`src/rtl/sipo_rx_pkg.sv`:
```
`default_nettype none
// ============================================================================
// Module      : sipo_rx_pkg
// Description : Shared constants and FSM state type for the SIPO frame receiver.
// Revision    : 1.0 - initial release
// ============================================================================
package sipo_rx_pkg;

    localparam int FRAME_W  = 75;
    localparam int NUM_ROWS = 4;
    localparam int ROW_W    = 3;

    typedef enum logic [0:0] {
        IDLE  = 1'b0,
        SHIFT = 1'b1
    } state_t;

endpackage
`default_nettype wire

```
`src/rtl/sipo_shift_core.sv`:
```
`default_nettype none
// ============================================================================
// Module      : sipo_shift_core
// Description : MSB-first shift register and bit counter; flags the final bit.
// Revision    : 1.0 - initial release
// ============================================================================
module sipo_shift_core
    import sipo_rx_pkg::*;
#(
    parameter int WIDTH = FRAME_W
) (
    input  logic             clk,
    input  logic             rst_n,
    input  logic             start,
    input  logic             shift,
    input  logic             din,
    output logic [WIDTH-1:0] word,
    output logic             done
);

    localparam int CNT_W = $clog2(WIDTH + 1);

    // Only WIDTH-1 bits are stored; the incoming bit completes the word.
    logic [WIDTH-2:0] r_shift_reg;
    logic [CNT_W-1:0] r_cnt;

    assign word = {r_shift_reg, din};
    assign done = shift && (r_cnt == CNT_W'(WIDTH - 1));

    always_ff @(posedge clk or negedge rst_n) begin
        if (!rst_n) begin
            r_shift_reg <= '0;
            r_cnt       <= '0;
        end else if (start) begin
            r_shift_reg <= word[WIDTH-2:0];
            r_cnt       <= CNT_W'(1);
        end else if (shift) begin
            r_shift_reg <= word[WIDTH-2:0];
            r_cnt       <= done ? '0 : r_cnt + CNT_W'(1);
        end
    end

endmodule
`default_nettype wire

```
`src/rtl/sipo_rx.sv`:
```
`default_nettype none
// ============================================================================
// Module      : sipo_rx
// Description : Serial-in parallel-out frame receiver with valid/ready output,
//               row tracking, framing-error and overrun flags.
// Revision    : 1.0 - initial release
// ============================================================================
module sipo_rx
    import sipo_rx_pkg::*;
#(
    parameter int WIDTH = FRAME_W,
    parameter int ROWS  = NUM_ROWS
) (
    input  logic             clk,
    input  logic             rst_n,
    input  logic             en,
    input  logic             din,
    input  logic             sof,
    output logic [WIDTH-1:0] dout,
    output logic             dout_valid,
    input  logic             dout_ready,
    output logic [ROW_W-1:0] row,
    output logic             frame_err,
    output logic             overrun
);

    state_t           r_state;
    logic             w_start;
    logic             w_shift;
    logic             w_done;
    logic [WIDTH-1:0] w_word;
    logic [ROW_W-1:0] w_row_next;

    // A strobed sof always restarts the frame, whatever the current state.
    assign w_start    = en & sof;
    assign w_shift    = en & ~sof & (r_state == SHIFT);
    assign w_row_next = ((row == ROW_W'(ROWS)) || (row == '0)) ? ROW_W'(1)
                                                                : row + ROW_W'(1);

    sipo_shift_core #(
        .WIDTH (WIDTH)
    ) u_core (
        .clk   (clk),
        .rst_n (rst_n),
        .start (w_start),
        .shift (w_shift),
        .din   (din),
        .word  (w_word),
        .done  (w_done)
    );

    always_ff @(posedge clk or negedge rst_n) begin
        if (!rst_n) begin
            r_state    <= IDLE;
            dout       <= '0;
            dout_valid <= 1'b0;
            row        <= '0;
            frame_err  <= 1'b0;
            overrun    <= 1'b0;
        end else begin
            frame_err <= 1'b0;
            overrun   <= 1'b0;

            case (r_state)
                IDLE: begin
                    if (w_start) r_state <= SHIFT;
                end
                SHIFT: begin
                    if (w_start)     frame_err <= 1'b1;
                    else if (w_done) r_state   <= IDLE;
                end
            endcase

            if (w_done) begin
                // Load only if the held word is gone or leaves this same cycle.
                if (!dout_valid || dout_ready) begin
                    dout       <= w_word;
                    dout_valid <= 1'b1;
                    row        <= w_row_next;
                end else begin
                    overrun <= 1'b1;
                end
            end else if (dout_valid && dout_ready) begin
                dout_valid <= 1'b0;
            end
        end
    end

endmodule
`default_nettype wire
```
`config.mk`:
```
export PLATFORM = ihp-sg13g2
export DESIGN_NAME = sipo_rx
export DESIGN_NICKNAME = d
export VERILOG_FILES = /design/src/rtl/sipo_rx_pkg.sv /design/src/rtl/sipo_shift_core.sv /design/src/rtl/sipo_rx.sv
export SDC_FILE = /design/constraint.sdc
export NUM_CORES = 1
export LEC_CHECK = 0
export ABC_AREA = 0
export BUFFER_PORTS_ARGS = -buffer_cell sg13g2_buf_2
export CAP_MARGIN = 20
export CORE_MARGIN = 25
export CORE_UTILIZATION = 35
export DETAILED_ROUTE_END_ITERATION = 7
export HOLD_SLACK_MARGIN = 0.08
export PLACE_DENSITY = 0.65
export SYNTH_ARGS = -nofsm -noshare
export SYNTH_HDL_FRONTEND = slang
export SYNTH_HIERARCHICAL = 1
export SYNTH_SLANG_ARGS = --single-unit
```
`constraint.sdc`:
```
create_clock -name clk -period 1.26 [get_ports clk]
set_input_delay 0.126 -clock clk [delete_from_list [all_inputs] [get_ports clk]]
set_output_delay 0.126 -clock clk [all_outputs]
set_load 0.005 [all_outputs]
```
==> results.txt, run 1 <==
The floorplan die height came out at 231 um. The highest achievable clock rate came out at 804 MHz. The insertion delay of the later-clocked pin in the worst-skew pair came out at 380 ps. The number of maximum-capacitance constraint violations is 0. The count of nets left with antenna violations once routing finished came out at 0. The register area share after synthesis is 69.5%. The maximum vdd drop came out at 20.2 mV.

The minimum setup slack in the final design came out at 15.5 ps. Setup repair after global routing could not meet its margin everywhere. The checks that failed: fanout limit. Before antenna repair, the detailed router went through 4 iterations. In the post-synthesis netlist, the cell with the most instances is dfrbpq_1. The tightest min-delay check is of the input pin to register type. The global placement routability congestion came out at 0.501.

The critical path start-end classification is input pin to register. The die covers 0.0535 sq mm. The synthesized netlist contains 23 unique library cells. The proportion of power drawn by flip-flops and latches came out at 56.6%. The first routing iteration left 84 violations.

The H-tree depth reported by CTS came out at 5. STA classifies the critical path endpoint as a register. TritonCTS built the clock tree. The most used flip-flop cell after synthesis is dfrbpq_1. Internal power comes to 11700 uW. The area added between synthesis and finish came out at 26.5%. The hold violation count in the final report was 0.

The post-route clock period utilization is 98.8%. After layout, the design draws a total of 13700 uW. The number of buffers created by CTS is 49. The DRC violations left came out at 0. The register with the most flip-flops in the layout has 75 of them. The critical path data required time is 1520 ps.

The count of fill cells added during filler insertion is 1758. The via count of the first global-routing pass came out at 3976. The synthesis-stage register bit count came out at 163. The floorplan row count is 47.

The number of antenna violations at the first check in global routing is 0. The first-pass GRT wire length is 29.0 mm. The time the worst path needs with I/O delays and setup came out at 1240 ps. Sorting the synthesized cells by how often they occur yields 163 x dfrbpq_1, 149 x mux2_1, 11 x buf_8. The netlist area before placement came out at 0.0115 sq mm.

The count of buffers added on input and output ports is 86. dfrbpq_1 takes more of the synthesized area than any other cell. The final core utilization is 45.4%. The sum of routed wire length over all layers came out at 18.8 mm. The setup TNS after final layout came out at 0 ps. The final cell count without fillers is 583. The highest fanout seen on the critical path came out at 8. The max-fanout violation count is 1. Synthesis produced a netlist whose cell count is 380. The number of ports placed on the die boundary is 87.

The cell sitting at the root of the clock tree is a buf_8. In this run switching power makes up 15.0% of total power. The setup violation total in the final timing report came out at 0.

The post-synth net total came out at 386. The number of placed instances with taps included is 515. During synthesis, Yosys emitted a total of 4 warnings.

At the worst endpoint, the arrival time is 1500 ps. For this block, the via count after detailed routing is 3490. The transition time of the tightest slew-check pin is 223 ps. The x dimension of the die is 231 um. The share of total power in combinational logic came out at 4.0%.

The startpoint kind of the worst setup timing path is an input pin. The worst setup slack before clock tree synthesis is -167 ps. The total area inside the core boundary comes to 0.0321 sq mm. Counting instances, the worst hold path has a depth of 4. Of the cells placed in the final design, the portion with a size suffix greater than 1 is 31.2%. The estimated wirelength of the detail-placed design came out at 14.0 mm. The area share of the largest cell type after synthesis is 69.5%.

In the post-synthesis netlist, the biggest area contributors are dfrbpq_1 69%, mux2_1 24%, buf_8 2.3%. The CTS sink count came out at 163. After the last flow step, the layout net total stands at 588. The number of inserted diodes came out at 0. The clock network power share came out at 39.5%. On the final layout, the worst clock skew is 19.3 ps. The leakage power summed over all cells came out at 1.22 uW.

The relative max-transition margin came out at 91.1%. The run finished, with violations left. The tapcell count came out at 0.

Counting cells, the worst reg-to-reg path comes to 10. The per-cell routed wire length is 32.3 um. The pin count of the biggest net entering global routing is 17. For this design the total switching power over the nets is 2060 uW. The total routing resource utilization after global routing came out at 4.71%. Global routing finished with a remaining overflow of 0. The starting density of the core came out at 35.9%. The number of buffers between clock root and the deepest sink is 3. The count of final max-slew check failures came to 0. After detailed routing, the number of vias per cell comes to 5.99. The average instance area after synthesis came out at 30.3 sq um. Power spread over the standard cell area amounts to 944 mW/mm^2. The clock-pin slew on the worst setup and hold paths came out at 30 ps.
[logic make-up (layout without fill, tap and decap cells)]
kind of cell | after synthesis | count (layout) | share of synthesized area (%)
and+or+nand+nor | 35 | 35 | 2.70
DFF | 163 | 163 | 69.5
muxes | 149 | 149 | 23.5
AOI/OAI and AO/OA | 4 | 4 | 0.410
xor gates and xnor gates | 8 | 8 | 1.01
buffers and inverters | 21 | 224 | 2.90
[cell usage in the layout, fill, tap and decap left out, types with 3 or more instances in the layout]
cell type / n
dfrbpq_1: 162
mux2_1: 149
buf_2: 104
buf_8: 46
buf_1: 37
buf_16: 19
nor2_1: 9
inv_1: 7
buf_4: 6
nand3_1: 5
xnor2_1: 5
dlygate4sd3_1: 5
and2_1: 3
a21o_1: 3
nand2_1: 3
xor2_1: 3
[final timing paths]
path | from | end | slack [ps]
min reg2reg | u_core/r_shift_reg[63] | dout[64] | 310
max reg2reg | r_state | dout[71] | 30
max in group asynchronous | rst_n | dout[36] | 400
min | sof | u_core/r_cnt[5] | 160
max | en | dout[71] | 20
min in group asynchronous | rst_n | dout[1] | 390
[routing by layer]
| metal | wire (um) | vias to the layer above | GRT usage [%] | share of wire [%] |
|---|---|---|---|---|
| Metal5 | 0 | - | 0 | 0 |
| Metal4 | 41 | 0 | 0 | 0.22 |
| Metal3 | 8290 | 10 | 7.60 | 44 |
| Metal2 | 10500 | 1601 | 11.6 | 56 |
| Metal1 | - | 1879 | - | - |
[worst max-delay path, stage by stage]
cell and delay, ps:
dlygate4sd3_1 340, buf_2 90, nand2_2 50, nor2_2 60, and2_1 90, nand4_1 130, inv_1 80, nand2_2 100
buf_8 110, buf_1 80, buf_8 90, mux2_1 130
[repair_timing]
| item | in CTS | in global routing |
|---|---|---|
| hold endpoints to repair | 9 | 0 |
| gates resized for setup | 6 | 16 |
| hold buffers | 5 | 0 |
| setup buffers | 7 | 7 |
| pin swaps | 2 | 3 |
| setup endpoints to repair | 30 | 69 |
[power by group through the flow]
stage	registers [uW]	clock network [uW]	logic [uW]
after floorplan	7750	0	374
after global placement	7810	0	512
after detailed placement	7830	0	529
after CTS	7780	5510	547
after global routing	7810	5760	585
final	7770	5420	545
[area by class of cell]
type                    count  area, sq um  area share, %
flip-flops and latches    163         7990           54.9
multi-input cells         196         3190           21.9
repair buffers            168         1820           12.5
clock buffers              49         1500           10.3
inverters                   4         21.8          0.150
clock inverters             3         16.3          0.112
[through the flow]
stage	hold slack (ps)	area (sq um)
final	155	14500
after detailed placement	294	12700
after global placement	285	12700
after global routing	184	14500
after CTS	146	14400
after floorplan	216	11500
Note: power is estimated with default switching activity, not from simulation.
==> run 2, diff against run 1 <==
- CORE_UTILIZATION: 35 -> 51
- CTS_BUF_LIST: default -> sg13g2_buf_16
- PLACE_DENSITY: 0.65 -> 0.86
==> run 2 against run 1 <==
  * The flow still finishes with violations (fanout limit)
  * Clock skew down 8.0 ps
  * Hold slack worse by 56 ps
  * Combinational power down 2%
  * Fmax up 0.41%
  * Utilization up 23 points
  * Sequential power about the same
  * Routed wire length down 0.51%
  * Die area down 25%
  * Design area up 3.3%
  * Largest power group unchanged
==> results.txt, run 2 (synthesized netlist as in run 1, its figures left out) <==
The floorplan die height came out at 200 um (-13%). The critical path data required time is 1430 ps (-90 ps). The kind of capture point of the worst setup path is a register.

The residual antenna-violating net count after detailed routing is 0 (unchanged). The number of buffers created by CTS is 49 (unchanged). The area added between synthesis and finish is 30.7%. The tapcell count came to 0 (unchanged). The checks that failed: fanout limit. The number of inserted diodes is 0 (unchanged). The number of I/O port buffers was 86 (unchanged). The final worst hold slack is 99.3 ps (-56.1 ps). The final net count is 581 (-1.2%). The per-cell routed wire length came to 32.5 um (+0.70%).

The run finished, with violations left. The total routing resource utilization after global routing is 6.43% (+1.7 points). The final core utilization is 68.3% (+23 points). The cell area after placement came out at 0.0126 sq mm (-0.66%).

The placeable core area came out at 0.0220 sq mm (-31%). The ratio of cells with drive above 1 in the final layout came out at 30.0% (-1.2 points). The highest achievable clock rate came to 807 MHz (+0.41%).

The overall via count from detail_route is 3532 (+1.2%). In the layout the commonest cells are 161 x dfrbpq_1, 149 x mux2_1, 98 x buf_2, 49 x buf_16, 42 x buf_1. On the critical path the largest part of the delay comes from simple AND/OR/NAND/NOR gates. The startpoint kind of the worst setup timing path is a register. The max-fanout violation count came out at 1 (unchanged). TritonCTS built the clock tree. The insertion delay of the later-clocked pin in the worst-skew pair came out at 290 ps (-90 ps). The arrival time of data at the critical path endpoint is 1410 ps (-90 ps). The peak per-stage delay on the critical path was 200 ps (-140 ps). The maximum vdd drop is 9.42 mV (-53%). The pin count of the biggest net entering global routing is 17 (unchanged). The class of the most critical hold timing path is input pin to register.

The relative max-transition margin is 90.8% (-0.28 points). The slowest cell on the critical path is dfrbpq_2. The number of maximum-capacitance constraint violations was 0 (unchanged). The library cell used most frequently in the layout, excluding fill and tap cells, is dfrbpq_1. The transition time of the tightest slew-check pin came to 230 ps (+7.04 ps).

The number of ports placed on the die boundary came out at 87 (unchanged). The post-route clock period utilization is 98.4% (-0.40 points). The starting density of the core is 52.2% (+16 points). The via density per instance came out at 6.13 (+2.4%). The highest fanout seen on the critical path is 6 (-2). The final instance area came to 0.0150 sq mm (+3.3%). Walking the worst path, the cells encountered are nor4_2 -> nand4_1 -> inv_1 -> nand2_2 -> buf_4 -> buf_8 -> buf_2 -> mux2_1. The CTS sink count was 163 (unchanged). The via count of the first global-routing pass came out at 3986 (+0.25%). The count of routing violations after the opening detailed-route iteration is 173 (+110%). The global placement routability congestion came out at 0.517 (+3.2%). The total grt overflow is 0 (unchanged). The H-tree depth reported by CTS came to 5 (unchanged). The buffer and inverter count on the worst path is 4 (-2). The x dimension of the die is 200 um (-13%).

The hold violation count in the final report was 0 (unchanged). The total power came to 15900 uW (+16%). The estimated wirelength of the detail-placed design came out at 13.2 mm (-5.7%). The setup violation total in the final timing report is 0 (unchanged).

The setup TNS after final layout is 0 ps (unchanged). The clock-pin slew on the worst setup and hold paths came out at 20 ps (about the same). The cell sitting at the root of the clock tree is a buf_16. The count of final max-slew check failures is 0 (unchanged). The critical path start-end classification is register to register. The DRC violations left came to 0 (unchanged).

The leakage power summed over all cells is 0.591 uW (-52%). The iteration count of the initial detailed-routing pass is 4 (unchanged). The first-pass GRT wire length is 28.8 mm (-0.59%). The count of fill cells added during filler insertion is 875 (-50%). The area of the die is 0.0401 sq mm (-25%).

The number of buffers between clock root and the deepest sink is 3 (unchanged). The total power density per cell area came to 1060 mW/mm^2 (+12%). The setup clock skew after layout is 11.3 ps (-8.00 ps). The time the worst path needs with I/O delays and setup is 1240 ps (-5.08 ps). The floorplan row count is 39 (-17%). The number of flip-flops in the largest register is 75 (unchanged). The sum of routed wire length over all layers came out at 18.7 mm (-0.51%). The number of antenna violations at the first check in global routing is 0 (unchanged).
## run 2: final cells by class
| type | count | area (sq um) | share of cell area [%] |
|---|---|---|---|
| Inverter | 4 | 21.8 | 0.145 |
| Timing Repair Buffer | 161 | 1590 | 10.6 |
| Multi-Input combinational cell | 196 | 3200 | 21.3 |
| Clock buffer | 49 | 2220 | 14.8 |
| Sequential cell | 163 | 7990 | 53.2 |
| Clock inverter | 3 | 16.3 | 0.109 |
## run 2: timing repair
item,CTS,global route
gates resized for setup,6,14
pin swaps,1,3
setup endpoints to repair,64,73
endpoints found under the hold margin,3,0
setup buffers,3,0
hold buffers,3,0
## run 2: through the flow
| stage | std cells | setup slack (ps) |
|---|---|---|
| 2_1_floorplan | 380 | 12.2 |
| 3_3_place_gp | 516 | -2.01 |
| 3_5_place_dp | 518 | -58.8 |
| 4_1_cts | 576 | 3.76 |
| 5_1_grt | 576 | -20.0 |
| 6_report | 576 | 20.5 |
## run 2: path summary, 6_finish.rpt
path | from | end | slack (ps) | cells past startpoint
worst min-delay path | dout_ready | overrun | 100 | 3
min in group asynchronous | rst_n | dout[21] | 150 | 1
worst min register to register | dout[38] | dout[38] | 310 | 1
worst max-delay path | u_core/r_cnt[5] | dout[9] | 20 | 8
max in group asynchronous | rst_n | u_core/r_shift_reg[1] | 510 | 5
worst max register to register | u_core/r_cnt[5] | dout[9] | 20 | 8
## run 2: metal layers
metal | wire (um) | GRT usage, % | part of all wire (%)
Metal5 | 0 | 0 | 0
Metal4 | 203 | 0 | 1.1
Metal3 | 8070 | 10.1 | 43
Metal2 | 10500 | 16.3 | 56
## run 2: worst min-delay path, stage by stage
cell      delay, ps
buf_2            50
nand2b_2        120
nor2_1           50
## run 2: power by group
group | internal (uW) | total, uW | switching [uW]
combinational | 326 | 533 | 207
clock | 5630 | 7600 | 1970
sequential | 7570 | 7790 | 215
total | 13500 | 15900 | 2390
==> run 3, diff against run 2 <==
- RECOVER_POWER: default -> 25
==> run 3 against run 2 <==
  * The run still ends with fanout limit unresolved
  * Fmax increased by 0.13%
  * Combinational power about the same
  * First-iteration DRC count decreased by 1.7%
  * Hold slack improved by 0.53 ps
  * Critical path type unchanged
  * Critical path depth unchanged
  * Routed wire length about the same
  * Highest routed layer unchanged
  * Cell count unchanged
==> results.txt, run 3 (synthesized netlist as in run 1, its figures left out) <==
The most common library cell in the layout ignoring fill and taps is dfrbpq_1. The total routing resource utilization after global routing came to 6.43% (unchanged). The starting density of the core is 52.2% (unchanged).

The count of routing violations after the opening detailed-route iteration is 170 (-1.7%). The floorplan row count came out at 39 (unchanged). The clock-pin slew on the worst setup and hold paths is 20 ps (about the same). The setup clock skew after layout was 11.2 ps (-0.117 ps). The switching power summed over all nets is 2390 uW (about the same). The number of maximum-capacitance constraint violations came out at 0 (unchanged). The insertion delay of the later-clocked pin in the worst-skew pair came to 290 ps (about the same).

The clock network power share is 47.8% (about the same). The first-pass GRT wire length is 28.8 mm (unchanged). The count of fill cells added during filler insertion came out at 878 (+0.34%). The peak per-stage delay on the critical path is 200 ps (about the same). The area of the die came out at 0.0401 sq mm (unchanged). The residual antenna-violating net count after detailed routing is 0 (unchanged). The global placement routability congestion came out at 0.517 (unchanged). The tapcell count is 0 (unchanged). The time the worst path needs with I/O delays and setup is 1240 ps (-1.62 ps). The post-route clock period utilization is 98.2% (-0.13 points). The worst reg2reg path endpoint is dout[9]. The critical path goes through nor4_2 -> nand4_1 -> inv_1 -> nand2_2 -> buf_4 -> buf_8 -> buf_2 -> mux2_1.

The worst setup slack before clock tree synthesis is -58.8 ps (unchanged). The highest achievable clock rate is 808 MHz (+0.13%). The critical path starts at u_core/r_cnt[5].

The max-fanout violation count came out at 1 (unchanged). The minimum setup slack among reg-to-reg paths was 20 ps (about the same). The switching part of the total power came to 15.0% (about the same). The setup TNS after final layout was 0 ps (unchanged). The via count of the first global-routing pass is 3986 (unchanged). The hold violation count in the final report was 0 (unchanged).

The critical path data required time is 1430 ps (about the same). The final reports fail on fanout limit. The length in cells of the worst reg-to-reg path came out at 8 (unchanged). The per-cell routed wire length is 32.5 um (about the same).

The number of buffers between clock root and the deepest sink is 3 (unchanged). The number of antenna violations at the first check in global routing is 0 (unchanged). The total power density per cell area came out at 1060 mW/mm^2 (about the same). The final cell count without fillers is 576 (unchanged). The share of total power in combinational logic came out at 3.3% (about the same). The CTS sink count came out at 163 (unchanged). The estimated wirelength of the detail-placed design was 13.2 mm (unchanged). The cell area after placement came out at 0.0126 sq mm (unchanged). The critical path start-end classification is register to register.

The number of I/O port buffers came out at 86 (unchanged). The minimum setup slack in the final design is 22.2 ps (+1.62 ps). The DRC violations left is 0 (unchanged). The setup violation total in the final timing report is 0 (unchanged). The count of final max-slew check failures came out at 0 (unchanged). The overall via count from detail_route is 3531 (-0.028%). The area added between synthesis and finish is 30.6% (about the same). The via density per instance is 6.13 (about the same). The number of ports placed on the die boundary is 87 (unchanged).

The critical register-to-register path startpoint is u_core/r_cnt[5]. The internal power consumption came out at 13500 uW (about the same). The clock tree from TritonCTS is built. The ratio of cells with drive above 1 in the final layout is 29.2% (-0.87 points). The placeable core area is 0.0220 sq mm (unchanged). The path class of the tightest hold or removal check is input pin to register. The critical path ends at dout[9]. The total power is 15900 uW (about the same). The relative max-transition margin is 87.4% (-3.4 points). The worst setup path is launched from a register. The cell sitting at the root of the clock tree is a buf_16.

The highest fanout seen on the critical path came out at 6 (unchanged). The number of flip-flops in the largest register came out at 75 (unchanged). The final net count came to 581 (unchanged). The final instance area came out at 0.0150 sq mm (about the same).

The pin count of the biggest net entering global routing is 17 (unchanged). The number of placed instances with taps included came out at 518 (unchanged). In the layout the commonest cells are 161 x dfrbpq_1, 149 x mux2_1, 94 x buf_2, 49 x buf_16, 47 x buf_1. The number of inserted diodes is 0 (unchanged). The arrival time of data at the critical path endpoint was 1410 ps (about the same).

STA classifies the critical path endpoint as a register. The proportion of power drawn by flip-flops and latches came out at 48.9% (about the same). The H-tree depth reported by CTS came out at 5 (unchanged). The maximum vdd drop is 9.42 mV (about the same). The floorplan die height is 200 um (unchanged).

The run finished, with violations left. The transition time of the tightest slew-check pin came to 315 ps (+84.8 ps). The leakage power summed over all cells came out at 0.591 uW (about the same). The slowest stage of the critical path is the dfrbpq_2 cell. The x dimension of the die came to 200 um (unchanged).

The total grt overflow is 0 (unchanged). The sum of routed wire length over all layers is 18.7 mm (about the same). The number of buffers created by CTS is 49 (unchanged).

The iteration count of the initial detailed-routing pass is 4 (unchanged).
==> run 3: cell count changes in the layout (fill, tap and decap cells not counted) <==
cell   change
buf_4      -1
buf_2      -4
buf_1      +5
==> run 3: metrics by stage <==
step | util (%) | hold WS, ps
5_1_grt | 68.2 | 101
3_3_place_gp | 57.2 | 285
2_1_floorplan | - | 216
4_1_cts | 67.9 | 85.6
3_5_place_dp | 57.3 | 298
6_report | 68.2 | 99.9
==> run 3: worst min path at each step <==
stage	from	endpoint	slack (ps)	depth (start not counted)
floorplan	rst_n	dout[0]	220	0
global placement	r_state	frame_err	290	1
detailed placement	r_state	frame_err	300	1
CTS	dout_ready	overrun	90	3
global route	dout_ready	overrun	100	3
finish	dout_ready	overrun	100	3
==> run 3: metal layers <==
metal,track usage (%),vias up,share of wire [%],wire length (um)
Metal2,16.3,1612,56,10400
Metal3,10.1,42,43,8070
Metal1,-,1877,-,-
Metal4,0,0,1.2,232
Metal5,0,-,0,0
==> run 3: power by group through the flow <==
stage	clock [uW]	combinational (uW)	sequential (uW)
global route	7890	576	7820
detailed placement	0	514	7830
CTS	7660	531	7790
global placement	0	489	7810
finish	7600	530	7790
floorplan	0	374	7750
==> run 3: critical path, delay by kind of cell, from the launching register on <==
family	cells	cell delay, ps
buf+inv	4	380
flops	1	200
mux	1	150
simple gates	3	410
==> run 3: final cells by class <==
| cell class | instances | area (sq um) | area share (%) |
|---|---|---|---|
| clock inverters | 3 | 16.3 | 0.109 |
| flip-flops and latches | 163 | 7990 | 53.2 |
| clock buffers | 49 | 2220 | 14.8 |
| repair buffers | 161 | 1570 | 10.5 |
| inverters | 4 | 21.8 | 0.145 |
| multi-input cells | 196 | 3200 | 21.3 |
==> run 3: repair_timing <==
item,in CTS,in global routing
gates resized for setup,6,14
hold endpoints to repair,3,0
setup endpoints to repair,64,73
setup buffers,3,0
hold buffers,3,0
pin swaps,1,3
cloned,0,0
